[config.mk]
export PLATFORM = ihp-sg13g2
export DESIGN_NAME = execcmd_burst_flat
export DESIGN_NICKNAME = d
export VERILOG_FILES = /design/src/rtl/execcmd_burst_if.sv /design/src/rtl/execcmd_burst.sv /design/src/flat_wrapper.sv
export SDC_FILE = /design/constraint.sdc
export NUM_CORES = 1
export LEC_CHECK = 0
export BUFFER_PORTS_ARGS = -buffer_cell sg13g2_buf_2
export CAP_MARGIN = 20
export CELL_PAD_IN_SITES_DETAIL_PLACEMENT = 0
export CELL_PAD_IN_SITES_GLOBAL_PLACEMENT = 1
export CORE_MARGIN = 20
export CORE_UTILIZATION = 35
export CTS_CLUSTER_SIZE = 6
export DETAILED_ROUTE_END_ITERATION = 8
export PLACE_DENSITY_LB_ADDON = 0.1
export SLEW_MARGIN = 40
export SYNTH_ARGS = -nofsm -noshare
export SYNTH_HDL_FRONTEND = slang
export SYNTH_SLANG_ARGS = --single-unit
[constraint.sdc]
create_clock -name clk -period 3.4 [get_ports clk]
set_input_delay 0.17 -clock clk [delete_from_list [all_inputs] [get_ports clk]]
set_output_delay 0.17 -clock clk [all_outputs]
set_load 0.1 [all_outputs]
[src/rtl/execcmd_burst_if.sv]
// rtl/execcmd_burst_if.sv - register bus with a ready handshake, shared by the executor and the register fabric
interface execcmd_burst_if #(
  parameter int RAW = 14,
  parameter int DW  = 32
) ();
  logic [RAW-1:0] reg_addr;
  logic           reg_rd;
  logic           reg_wr;
  logic           reg_ready;
  logic [DW-1:0]  reg_writedata;
  logic [DW-1:0]  reg_readdata;

  modport master (
    output reg_addr, reg_rd, reg_wr, reg_writedata,
    input  reg_ready, reg_readdata
  );

  modport slave (
    input  reg_addr, reg_rd, reg_wr, reg_writedata,
    output reg_ready, reg_readdata
  );
endinterface

[src/rtl/execcmd_burst.sv]
// rtl/execcmd_burst.sv - command-list executor: reads, writes and burst reads on the register bus, results to the output RAM
// Optional bus timeout (error code 3) is built when EXECCMD_TIMEOUT_EN is defined.
module execcmd_burst #(
  parameter int AW      = 10,
  parameter int RAW     = 14,
  parameter int DW      = 32,
  parameter int OUT_MAX = 800,
  parameter int TO_W    = 12
) (
  input  logic          clk,
  input  logic          rst,
  output logic [AW-1:0] inram_address,
  output logic          inram_re,
  input  logic [15:0]   inram_q,
  output logic [AW-1:0] outram_address,
  output logic          outram_we,
  output logic [15:0]   outram_d,
  execcmd_burst_if.master bus,
  input  logic          start_exec,
  output logic          busy,
  output logic          err,
  output logic [1:0]    err_code,
  output logic [AW-1:0] out_len
);
  localparam int NW = DW / 16;
  localparam int CW = (NW > 1) ? $clog2(NW) : 1;
  localparam int PW = AW + 1;

  localparam logic [1:0] OP_READ  = 2'b00;
  localparam logic [1:0] OP_BURST = 2'b01;
  localparam logic [1:0] OP_WRITE = 2'b10;

  if (TO_W < 1 || RAW > 14 || RAW < 1 || (DW % 16) != 0) begin : g_bad_params
  end

  typedef enum logic [3:0] {
    S_IDLE, S_LEN, S_FETCH, S_DECODE, S_WDATA,
    S_WR_REQ, S_CNT, S_RD_REQ, S_STORE, S_DONE
  } state_t;

  state_t state, state_nx;

  // idx/out_ptr carry one extra bit so "one past the end" is representable without wrapping
  logic [PW-1:0]  idx;
  logic [PW-1:0]  out_ptr;
  logic [15:0]    in_len;
  logic [15:0]    remain;
  logic [CW-1:0]  wcnt;
  logic [DW-1:0]  wdata;
  logic [DW-1:0]  rdata;
  logic [RAW-1:0] addr;
  logic [1:0]     code;

  logic       have_word;
  logic       out_full;
  logic       last_word;
  logic       len_short;
  logic       len_big;
  logic       to_hit;
  logic [1:0] op;

  assign have_word = 32'(idx) < 32'(in_len);
  assign out_full  = 32'(out_ptr) >= 32'(OUT_MAX);
  assign last_word = (wcnt == CW'(NW - 1));
  assign len_short = (inram_q <= 16'd1);
  assign len_big   = 32'(inram_q) > (32'd1 << AW);
  assign op        = inram_q[15:14];

  assign inram_address     = idx[AW-1:0];
  assign outram_address    = out_ptr[AW-1:0];
  assign bus.reg_addr      = addr;
  assign bus.reg_writedata = wdata;

`ifdef EXECCMD_TIMEOUT_EN
  logic            req_pend;
  logic [TO_W-1:0] to_cnt;

  assign req_pend = (state == S_RD_REQ) || (state == S_WR_REQ);

  // Starts at 1 so the request is held for exactly 2**TO_W-1 cycles before giving up
  always_ff @(posedge clk) begin
    if (rst || !req_pend || bus.reg_ready) to_cnt <= TO_W'(1);
    else                                   to_cnt <= to_cnt + TO_W'(1);
  end

  assign to_hit = req_pend && !bus.reg_ready && (&to_cnt);
`else
  assign to_hit = 1'b0;
`endif

  always_ff @(posedge clk) begin
    if (rst) state <= S_IDLE;
    else     state <= state_nx;
  end

  always_comb begin
    state_nx = state;
    unique case (state)
      S_IDLE:   if (start_exec) state_nx = S_LEN;
      S_LEN:    state_nx = (len_short || len_big) ? S_DONE : S_FETCH;
      S_FETCH:  state_nx = have_word ? S_DECODE : S_DONE;
      S_DECODE: begin
        if (out_full) state_nx = S_DONE;
        else begin
          unique case (op)
            OP_WRITE: state_nx = have_word ? S_WDATA : S_DONE;
            OP_READ:  state_nx = S_RD_REQ;
            OP_BURST: state_nx = have_word ? S_CNT : S_DONE;
            default:  state_nx = S_FETCH;
          endcase
        end
      end
      S_WDATA: begin
        if (last_word)       state_nx = S_WR_REQ;
        else if (!have_word) state_nx = S_DONE;
      end
      S_WR_REQ: begin
        if (bus.reg_ready) state_nx = S_FETCH;
        else if (to_hit)   state_nx = S_DONE;
      end
      S_CNT:    state_nx = (inram_q == 16'd0) ? S_FETCH : S_RD_REQ;
      S_RD_REQ: begin
        if (bus.reg_ready) state_nx = S_STORE;
        else if (to_hit)   state_nx = S_DONE;
      end
      S_STORE: begin
        if (out_full)       state_nx = S_DONE;
        else if (last_word) state_nx = (remain == 16'd1) ? S_FETCH : S_RD_REQ;
      end
      S_DONE:  state_nx = S_IDLE;
      default: state_nx = S_IDLE;
    endcase
  end

  always_comb begin
    inram_re   = 1'b0;
    outram_we  = 1'b0;
    outram_d   = inram_q;
    bus.reg_rd = 1'b0;
    bus.reg_wr = 1'b0;
    unique case (state)
      S_IDLE:   inram_re = start_exec && !rst;
      S_FETCH:  inram_re = have_word;
      S_DECODE: begin
        outram_we = !out_full;
        inram_re  = !out_full && have_word && (op == OP_WRITE || op == OP_BURST);
      end
      S_WDATA:  inram_re = !last_word && have_word;
      S_WR_REQ: bus.reg_wr = 1'b1;
      S_RD_REQ: bus.reg_rd = 1'b1;
      S_STORE: begin
        outram_we = !out_full;
        outram_d  = rdata[DW-1 -: 16];
      end
      default: ;
    endcase
  end

  // Datapath: every inram read issued advances idx, every result word written advances out_ptr
  always_ff @(posedge clk) begin
    if (rst) begin
      busy     <= 1'b0;
      err      <= 1'b0;
      err_code <= 2'd0;
      out_len  <= '0;
      idx      <= '0;
      out_ptr  <= '0;
      in_len   <= 16'd0;
      remain   <= 16'd0;
      wcnt     <= '0;
      wdata    <= '0;
      rdata    <= '0;
      addr     <= '0;
      code     <= 2'd0;
    end else begin
      unique case (state)
        S_IDLE: if (start_exec) begin
          busy    <= 1'b1;
          idx     <= PW'(1);
          out_ptr <= '0;
          code    <= 2'd0;
        end
        S_LEN: begin
          in_len <= inram_q;
          if (!len_short && len_big) code <= 2'd1;
        end
        S_FETCH: if (have_word) idx <= idx + PW'(1);
        S_DECODE: begin
          if (out_full) code <= 2'd2;
          else begin
            out_ptr <= out_ptr + PW'(1);
            addr    <= inram_q[RAW-1:0];
            remain  <= 16'd1;
            wcnt    <= '0;
            if (op == OP_WRITE || op == OP_BURST) begin
              if (have_word) idx <= idx + PW'(1);
              else           code <= 2'd1;
            end
          end
        end
        S_WDATA: begin
          wdata <= DW'({wdata, inram_q});
          wcnt  <= wcnt + CW'(1);
          if (!last_word) begin
            if (have_word) idx <= idx + PW'(1);
            else           code <= 2'd1;
          end
        end
        S_WR_REQ: if (!bus.reg_ready && to_hit) code <= 2'd3;
        S_CNT:    remain <= inram_q;
        S_RD_REQ: begin
          if (bus.reg_ready) begin
            rdata <= bus.reg_readdata;
            wcnt  <= '0;
          end else if (to_hit) begin
            code <= 2'd3;
          end
        end
        S_STORE: begin
          if (out_full) code <= 2'd2;
          else begin
            out_ptr <= out_ptr + PW'(1);
            rdata   <= rdata << 16;
            wcnt    <= wcnt + CW'(1);
            if (last_word) begin
              remain <= remain - 16'd1;
              addr   <= addr + RAW'(1);
            end
          end
        end
        S_DONE: begin
          busy     <= 1'b0;
          err      <= (code != 2'd0);
          err_code <= code;
          out_len  <= (code == 2'd0) ? out_ptr[AW-1:0] : '0;
          idx      <= '0;
        end
        default: ;
      endcase
    end
  end
endmodule
[src/flat_wrapper.sv]
// flat-port wrapper written by rule: the top's interface ports become plain ports
module execcmd_burst_flat 
#(
  parameter int AW      = 10,
  parameter int RAW     = 14,
  parameter int DW      = 32,
  parameter int OUT_MAX = 800,
  parameter int TO_W    = 12
)
  (clk, rst, inram_address, inram_re, inram_q, outram_address, outram_we, outram_d, start_exec, busy, err, err_code, out_len, bus_reg_addr, bus_reg_rd, bus_reg_wr, bus_reg_writedata, bus_reg_ready, bus_reg_readdata);
  execcmd_burst_if #(.RAW(RAW), .DW(DW)) bus_i ();
  input  logic clk;
  input  logic rst;
  output logic [AW-1:0] inram_address;
  output logic inram_re;
  input  logic [15:0] inram_q;
  output logic [AW-1:0] outram_address;
  output logic outram_we;
  output logic [15:0] outram_d;
  input  logic start_exec;
  output logic busy;
  output logic err;
  output logic [1:0] err_code;
  output logic [AW-1:0] out_len;
  output wire logic [$bits(bus_i.reg_addr)-1:0] bus_reg_addr;
  output wire logic [$bits(bus_i.reg_rd)-1:0] bus_reg_rd;
  output wire logic [$bits(bus_i.reg_wr)-1:0] bus_reg_wr;
  output wire logic [$bits(bus_i.reg_writedata)-1:0] bus_reg_writedata;
  input wire logic [$bits(bus_i.reg_ready)-1:0] bus_reg_ready;
  input wire logic [$bits(bus_i.reg_readdata)-1:0] bus_reg_readdata;
  assign bus_reg_addr = bus_i.reg_addr;
  assign bus_reg_rd = bus_i.reg_rd;
  assign bus_reg_wr = bus_i.reg_wr;
  assign bus_reg_writedata = bus_i.reg_writedata;
  assign bus_i.reg_ready = bus_reg_ready;
  assign bus_i.reg_readdata = bus_reg_readdata;
  execcmd_burst #(.AW(AW), .RAW(RAW), .DW(DW), .OUT_MAX(OUT_MAX), .TO_W(TO_W)) u_core (.clk(clk), .rst(rst), .inram_address(inram_address), .inram_re(inram_re), .inram_q(inram_q), .outram_address(outram_address), .outram_we(outram_we), .outram_d(outram_d), .bus(bus_i), .start_exec(start_exec), .busy(busy), .err(err), .err_code(err_code), .out_len(out_len));
endmodule
==> impl_metrics.ini, run 1 <==
[outcome]
status = complete, but fails checks
violations = max-fanout violations

[min_path]
worstHoldStart = inram_q[10]
min_to = u_core.in_len[10]
worstHoldPathCells = 3
hp-class = in2reg

[synth]
avgSynthCellArea_um2 = 14.5
synth_top_area_share_pct = 46.5
synthCells = 1109
syn_area_um2 = 16100
yosys.area.top_type = dfrbpq_1
yosysSeqAreaShare_pct = 46.5
synth_seq_cells = 153
synth.distinct_cells = 37
synth.top_cells.by_area = dfrbpq_1 46%, nand2_1 9.2%, a21oi_1 9.1%
ys.flop_type = dfrbpq_1
yosys_warnings = 1

[clock_tree]
clk_path_buf_depth = 3
root_buffer = buf_8
h-tree-depth = 5
worstSkewPairLatency_ns = 0.38
clk_pin_slew_ns = 0.03
cts_tree = done
cts_buffers = 49
cts_sinks = 153
cts_setup_buffers = 0

[placement]
port_buffers = 151
dp.cells = 1385
finalWeightedCongestion = 0.529
post-dp-hpwl_um = 30700

[setup_path]
crit_arrival_ns = 2.08
crit_required_ns = 3.23
rr_startpoint = u_core.state[3]
end_kind = primary output
path_class = reg2out
reg2reg_slack_ns = 1.51
crit_start = u_core.state[3]
cp_max_fo = 8
worstReg2RegEnd = u_core.bus.reg_addr[10]
crit_path_start_kind = flip-flop
reg2reg_depth = 8

[sta]
slew_headroom_pct = 80.3
post-route-period-util_pct = 66.1
setup_viol = 0
max_freq_ghz = 0.445
fin_crit_ns = 2.25
final.setup.tns_ns = 0
hold_violations = 0
drv_fanout = 1
rsz0062_at_grt = no
worstMarginPinSlew_ns = 0.494
skew_ns = 0.0141
slew_violations = 0

[power_and_ir_drop]
power_density_nw_per_um2 = 331
combPwrFrac_pct = 25.8
switching_share_pct = 30.3
p_leak_nw = 1670
clockPowerShare_pct = 31.6
vdd.ir_drop.worst_uv = 5930
p_int_w = 0.00458
p_total_w = 0.00657
p_sw_w = 0.00199
pwr-share-seq_pct = 42.7

[floorplan]
die_w_um = 255
core-area_um2 = 45300
boundaryPins = 152
die_area_um2 = 64800
die_h_um = 255
fp-row-count = 56
initial_utilization_pct = 35.6
taps = 0

[routing]
vias = 8310
wl_per_cell_um = 27.6
dr.pass1.iters = 4
via_per_inst = 5.70
drc = 0
drtIter0Drc = 370
wl_um = 40200
ant_nets = 0

[global_route]
grt_pass1_wl_um = 60900
grt_use_total_pct = 8.13
grt_pass1_vias = 8728
grt_max_degree = 17
grt-ovfl-total = 0
grt_antenna_before_repair = 0

[flow_run]
drv_cap = 0

[cells_and_area]
antennaDiodeCount = 0
fin_nets = 1504
area_delta_synth_final_pct = 23.3
stdcell_count = 1457
drive_gt1_share_pct = 14.8
utilization_pct = 43.9
## final cells by class
| cell class | instances | area (um^2) |
|---|---|---|
| flip-flops and latches | 153 | 7500 |
| tie cells | 153 | 1110 |
| multi-input cells | 800 | 7240 |
| repair buffers | 257 | 2280 |
| inverters | 38 | 207 |
| clock inverters | 7 | 38.1 |
| fillers | 2897 | 25400 |
| clock buffers | 49 | 1500 |
## power groups by stage
stage	combinational, W	clock, W	sequential [W]
floorplan	0.00123	0	0.00293
global placement	0.00169	0	0.00283
detailed placement	0.00168	0	0.00283
CTS	0.00170	0.00211	0.00281
global route	0.00184	0.00220	0.00282
finish	0.00169	0.00207	0.00280
## state kept, by name, summed over array words and instances (netlist names), 4 cells and up
| register | cells |
|---|---|
| u_core.rdata | 32 |
| u_core.bus.reg_writedata | 32 |
| u_core.in_len | 16 |
| u_core.idx | 11 |
| u_core.state | 4 |
| u_core.out_ptr | 11 |
| u_core.bus.reg_addr | 14 |
| u_core.remain | 16 |
| u_core.out_len | 10 |
## cell usage after synthesis (5+ instances only)
| cell type | n |
|---|---|
| and2_1 | 18 |
| nand3_1 | 52 |
| buf_2 | 27 |
| dfrbpq_1 | 153 |
| a21oi_1 | 162 |
| nand4_1 | 5 |
| mux2_1 | 9 |
| nor4_1 | 7 |
| or2_1 | 21 |
| inv_1 | 38 |
| o21ai_1 | 77 |
| buf_4 | 13 |
| buf_8 | 11 |
| nor3_1 | 15 |
| a22oi_1 | 34 |
| nor2_1 | 75 |
| a221oi_1 | 15 |
| xor2_1 | 5 |
| and3_1 | 7 |
| buf_1 | 66 |
| a21o_1 | 18 |
| nand2_1 | 205 |
| nand2b_1 | 31 |
| nor2b_1 | 15 |
## metrics by stage
| stage | setup slack (ns) | hold slack (ns) | area, um^2 |
|---|---|---|---|
| after global routing | 0.981 | 0.0137 | 19900 |
| after detailed placement | 1.56 | 0.288 | 18100 |
| after CTS | 1.15 | 0.0119 | 19900 |
| after global placement | 1.60 | 0.284 | 18100 |
| final | 1.15 | 0.0296 | 19900 |
| after floorplan | 1.62 | 0.273 | 17200 |
## layout by cell type (no fill, tap or decap), types with 2 or more instances in the layout
cell type / instances
a221oi_1: 15
o21ai_1: 77
nand4_1: 5
a21oi_1: 162
buf_16: 16
or4_1: 4
nand3_1: 52
a21oi_2: 2
xor2_1: 5
nand2_2: 4
and4_1: 3
nor2_1: 75
nor3_1: 15
xnor2_1: 2
tiehi: 153
nor2_2: 4
a21o_1: 18
and2_1: 18
nand2_1: 205
and3_1: 7
mux2_1: 9
nor4_1: 7
nor2b_1: 15
inv_1: 45
nand2b_1: 31
nand3b_1: 4
dlygate4sd3_1: 16
buf_8: 33
or2_1: 21
buf_2: 151
dfrbpq_1: 153
nor2b_2: 2
a22oi_1: 34
buf_1: 90
## timing repair
item | 4_1_cts | 5_1_grt
hold buffers | 16 | 0
endpoints found under the hold margin | 16 | 0
gates resized for setup | 0 | 0
## worst max path at each step
stage | slack [ns] | cells past startpoint | endpoint
final | 1.15 | 7 | outram_d[2]
after global routing | 0.98 | 7 | outram_d[0]
after CTS | 1.15 | 7 | outram_d[0]
after detailed placement | 1.56 | 7 | outram_d[0]
after global placement | 1.60 | 10 | u_core.bus.reg_addr[13]
after floorplan | 1.62 | 7 | outram_d[11]
## worst max-delay path, stage by stage (launching register included)
cell and delay (ns):
dfrbpq_1 0.24, nor2b_2 0.18, and2_1 0.23, buf_1 0.20, buf_1 0.22, buf_1 0.23, mux2_1 0.20, buf_2 0.20
## routing by layer
layer / vias up / wire length (um) / GRT usage [%]
Metal1: 4392 / - / -
Metal3: 147 / 19000 / 13.9
Metal2: 3767 / 20400 / 19.2
Metal5: - / 7 / 0
Metal4: 4 / 765 / 0
## kinds of logic after synthesis
group                  Yosys count  synth area share, %
other                            1               0.0450
AO/OA/AOI/OAI                  308                 18.7
buffers and inverters          155                 8.55
XOR/XNOR                         7                0.630
multiplexers                    10                 1.14
flip-flops                     153                 46.5
AND/OR/NAND/NOR                475                 24.5
No activity file was read; power rests on OpenSTA's default activity.
==> inputs of run 2 (changes only) <==
==> constraint.sdc (replaced) <==
create_clock -name clk -period 2.1 [get_ports clk]
set_input_delay 0.105 -clock clk [delete_from_list [all_inputs] [get_ports clk]]
set_output_delay 0.105 -clock clk [all_outputs]
set_load 0.1 [all_outputs]
==> run 2 against run 1 <==
  * The run still ends with max-fanout violations unresolved
  * Utilization grew 1.5 points
  * Non-clock buffer count is 52 higher
  * Flip-flop and latch count did not move
  * Via count is 0.75% higher
  * First-iteration DRC count shrank 15%
  * Critical path depth stayed put
  * Wire length is essentially flat
  * Design area is 3.4% higher
  * Clock-buffer cell count did not move
  * Clock skew down 0.00097 ns
  * Setup slack got worse by 1.0 ns
  * Die area unchanged
==> impl_metrics.ini, run 2 (synthesized netlist as in run 1, its figures left out) <==
[outcome]
status = complete, but fails checks
violations = max-fanout violations

[setup_path]
cp_max_fo = 8
crit_required_ns = 2.00
crit_arrival_ns = 1.86
crit_path_start_kind = flip-flop
end_kind = primary output
path_class = reg2out
crit_start = u_core.state[3]
rr_startpoint = u_core.state[2]
reg2reg_slack_ns = 0.36

[cells_and_area]
layout_commonest_cell = nand2_1
antennaDiodeCount = 0
drive_gt1_share_pct = 14.8
mostFrequentLayoutCells = 204 x nand2_1, 162 x a21oi_1, 155 x buf_2, 153 x dfrbpq_1, 153 x tiehi
area_delta_synth_final_pct = 27.4
fin_nets = 1556
nFillCells = 2842

[global_route]
grt_pass1_vias = 8987
grt_max_degree = 17
grt-ovfl-total = 0
grt_antenna_before_repair = 0
grt_pass1_wl_um = 61000
grt_use_total_pct = 8.13

[clock_tree]
cts_buffers = 49
clk_pin_slew_ns = 0.03
clk_path_buf_depth = 3
h-tree-depth = 5
root_buffer = buf_8
worstSkewPairLatency_ns = 0.38
cts_tree = done
cts_sinks = 153

[placement]
finalWeightedCongestion = 0.535
port_buffers = 151
post-dp-hpwl_um = 30800

[sta]
drv_fanout = 1
max_freq_ghz = 0.508
fin_crit_ns = 1.97
hold_violations = 0
skew_ns = 0.0132
slew_violations = 0
worstMarginPinSlew_ns = 0.531
slew_headroom_pct = 78.8
rsz0062_at_grt = no
fin_hold_ws_ns = 0.0196
setup_viol = 0
final.setup.tns_ns = 0
post-route-period-util_pct = 93.6

[routing]
via_per_inst = 5.55
drc = 0
ant_nets = 0
vias = 8372
wl_per_cell_um = 26.7
drtIter0Drc = 315
wl_um = 40200
dr.pass1.iters = 4

[floorplan]
die_w_um = 255
die_h_um = 255
fp-row-count = 56
taps = 0
core-area_um2 = 45300
die_area_um2 = 64800
boundaryPins = 152
initial_utilization_pct = 35.6

[power_and_ir_drop]
power_density_nw_per_um2 = 523
p_leak_nw = 1640
vdd.ir_drop.worst_uv = 30100
p_total_w = 0.0108

[min_path]
hp-class = in2reg
worstHoldStart = bus_reg_readdata[30]

[flow_run]
drv_cap = 0
[run 2: repair_timing]
action                                  in CTS  in global routing
endpoints found under the setup margin       0                  3
hold buffers                                39                  4
setup buffers                                0                  4
endpoints found under the hold margin       51                  4
resized for setup                            0                  2
[run 2: report_power, final]
group	switching, W	total [W]	internal (W)
combinational	0.00199	0.00285	0.000865
clock	0.00108	0.00335	0.00227
sequential	0.000172	0.00455	0.00438
total	0.00324	0.0108	0.00751
[run 2: critical path: stages (launching register included)]
cell	delay, ns
dfrbpq_1	0.26
nor2b_2	0.20
and2_2	0.18
buf_2	0.15
buf_2	0.16
buf_1	0.16
mux2_1	0.19
buf_2	0.20
[run 2: path summary, 6_finish.rpt]
| check | end | cells past startpoint |
|---|---|---|
| worst min register to register | u_core.out_len[7] | 2 |
| worst max register to register | u_core.state[3] | 8 |
| worst max-delay path | outram_d[6] | 7 |
| worst min-delay path | u_core.rdata[30] | 5 |
[run 2: metal layers]
layer / vias up / GRT usage, % / share of wire [%] / wire [um]
Metal2: 3740 / 18.6 / 50 / 20000
Metal1: 4512 / - / - / -
Metal5: - / 0 / 0.015 / 6
Metal3: 118 / 14.1 / 48 / 19300
Metal4: 2 / 0.281 / 2.1 / 851
[run 2: final cells by class]
class	instances	area, um^2	area share (%)
tie cells	153	1110	5.40
inverters	38	207	1.01
clock inverters	7	38.1	0.185
clock buffers	49	1500	7.32
multi-input cells	800	7250	35.3
repair buffers	309	2950	14.3
flip-flops and latches	153	7500	36.5
[run 2: metrics by stage]
step           std cells  cell area (um^2)  util [%]  setup slack, ns
3_5_place_dp        1406             18300      40.3            0.391
3_3_place_gp        1406             18300      40.3            0.321
2_1_floorplan       1261             17200         -            0.325
6_report            1509             20600      45.4            0.133
4_1_cts             1501             20500      45.1           0.0257
5_1_grt             1509             20600      45.4          0.00571
==> inputs of run 3 (changes only) <==
--- a/config.mk
+++ b/config.mk
@@ -13,6 +13,7 @@
 export CORE_UTILIZATION = 35
 export CTS_CLUSTER_SIZE = 6
 export DETAILED_ROUTE_END_ITERATION = 8
+export HOLD_SLACK_MARGIN = 0.1
 export PLACE_DENSITY_LB_ADDON = 0.1
 export SLEW_MARGIN = 40
 export SYNTH_ARGS = -nofsm -noshare
==> run 3 against run 2 <==
  * The flow still finishes with violations (max-fanout violations)
  * Global-route usage about the same
  * Critical path type unchanged
  * Highest routed layer unchanged
  * Sequential power about the same
  * Design area increased by 0.59%
  * Clock skew increased by 0.00059 ns
  * Worst hold slack improved by 0.16 ns
  * Critical path depth unchanged
  * Utilization increased by 0.27 points
==> impl_metrics.ini, run 3 (synthesized netlist as in run 1, its figures left out) <==
[outcome]
status = complete, but fails checks
violations = max-fanout violations

[sta]
drv_fanout = 1
skew_ns = 0.0137
rsz0062_at_grt = no
max_freq_ghz = 0.509
fin_crit_ns = 1.97
slew_headroom_pct = 83.4
hold_violations = 0
worstMarginPinSlew_ns = 0.415
slew_violations = 0
setup_viol = 0
post-route-period-util_pct = 93.6
final.setup.tns_ns = 0

[floorplan]
initial_utilization_pct = 35.6
core-area_um2 = 45300
taps = 0
die_area_um2 = 64800
die_h_um = 255
fp-row-count = 56
die_w_um = 255
boundaryPins = 152

[power_and_ir_drop]
vdd.ir_drop.worst_uv = 30100
switching_share_pct = 30.1
p_sw_w = 0.00324
p_total_w = 0.0108
combPwrFrac_pct = 26.6
power_density_nw_per_um2 = 521
p_int_w = 0.00752
p_leak_nw = 1630
pwr-share-seq_pct = 42.3
clockPowerShare_pct = 31.1

[clock_tree]
cts_buffers = 49
cts_sinks = 153
worstSkewPairLatency_ns = 0.38
h-tree-depth = 5
clk_pin_slew_ns = 0.03
root_buffer = buf_8
cts_tree = done
clk_path_buf_depth = 3

[setup_path]
crit_required_ns = 2.00
crit_path_start_kind = flip-flop
end_kind = primary output
path_class = reg2out
crit_arrival_ns = 1.86
crit_start = u_core.state[0]
cp_max_fo = 8
rr_startpoint = u_core.state[0]

[global_route]
grt_pass1_vias = 9007
grt-ovfl-total = 0
grt_use_total_pct = 8.15
grt_max_degree = 17
grt_pass1_wl_um = 61200
grt_antenna_before_repair = 0

[cells_and_area]
finalInstanceArea_um2 = 20700
nFillCells = 2837
layout_commonest_cell = nand2_1
drive_gt1_share_pct = 14.7
antennaDiodeCount = 0
seq_area_um2 = 7500
mostFrequentLayoutCells = 204 x nand2_1, 162 x a21oi_1, 155 x buf_2, 153 x dfrbpq_1, 153 x tiehi
stdcell_count = 1517
utilization_pct = 45.6
fin_nets = 1564
area_delta_synth_final_pct = 28.2
multi_input_area_um2 = 7250

[min_path]
worstHoldStart = start_exec
hp-class = in2reg

[routing]
dr.pass1.iters = 4
drtIter0Drc = 300
wl_um = 40300
via_per_inst = 5.55
wl_per_cell_um = 26.6
ant_nets = 0
drc = 0
vias = 8418

[placement]
place_area_um2 = 18300
port_buffers = 151
post-dp-hpwl_um = 30800
finalWeightedCongestion = 0.535
dp.cells = 1406

[flow_run]
drv_cap = 0
-- run 3: changes by cell type in the layout (fill, tap and decap cells not counted) --
cell	previous run	this run
buf_1	109	110
dlygate4sd3_1	43	50
-- run 3: what timing repair did --
| item | in CTS | in global routing |
|---|---|---|
| hold endpoints to repair | 72 | 0 |
| setup endpoints to repair | 0 | 4 |
| resized for setup | 0 | 2 |
| hold buffers | 50 | 0 |
| setup buffers | 0 | 5 |
-- run 3: final timing paths --
kind                                          end  slack, ns  depth (start not counted)
worst max register to register   u_core.rdata[15]       0.27                          8
worst max-delay path                  outram_d[6]       0.13                          7
worst min-delay path                  u_core.busy       0.18                          5
worst min register to register  u_core.out_len[7]       0.29                          2
-- run 3: power groups by stage --
| stage | Clock (W) | Sequential, W | Combinational (W) |
|---|---|---|---|
| after floorplan | 0 | 0.00475 | 0.00199 |
| after global placement | 0 | 0.00459 | 0.00279 |
| after detailed placement | 0 | 0.00459 | 0.00277 |
| after CTS | 0.00341 | 0.00456 | 0.00284 |
| after global routing | 0.00355 | 0.00459 | 0.00313 |
| final | 0.00335 | 0.00455 | 0.00286 |
-- run 3: stage by stage --
step	hold WS, ns	setup WS, ns
2_1_floorplan	0.211	0.325
3_3_place_gp	0.284	0.321
3_5_place_dp	0.288	0.391
4_1_cts	0.157	0.0257
5_1_grt	0.190	0.00571
6_report	0.182	0.134
-- run 3: critical path, stage by stage, from the launching register on --
cell	delay, ns
dfrbpq_1	0.23
nor2_2	0.20
and2_2	0.20
buf_2	0.15
buf_2	0.16
buf_1	0.16
mux2_1	0.19
buf_2	0.20
-- run 3: layout make-up --
cell class | instances | share of cell area (%)
flip-flops and latches | 153 | 36.3
clock buffers | 49 | 7.28
multi-input cells | 800 | 35.1
clock inverters | 7 | 0.184
tie cells | 153 | 5.37
inverters | 38 | 1.00
repair buffers | 317 | 14.8
-- run 3: routing by layer --
metal,routed length [um],global-route usage (%),up-vias
Metal4,735,0.281,5
Metal5,62,0,-
Metal1,-,-,4526
Metal3,19200,14.1,109
Metal2,20300,18.7,3778
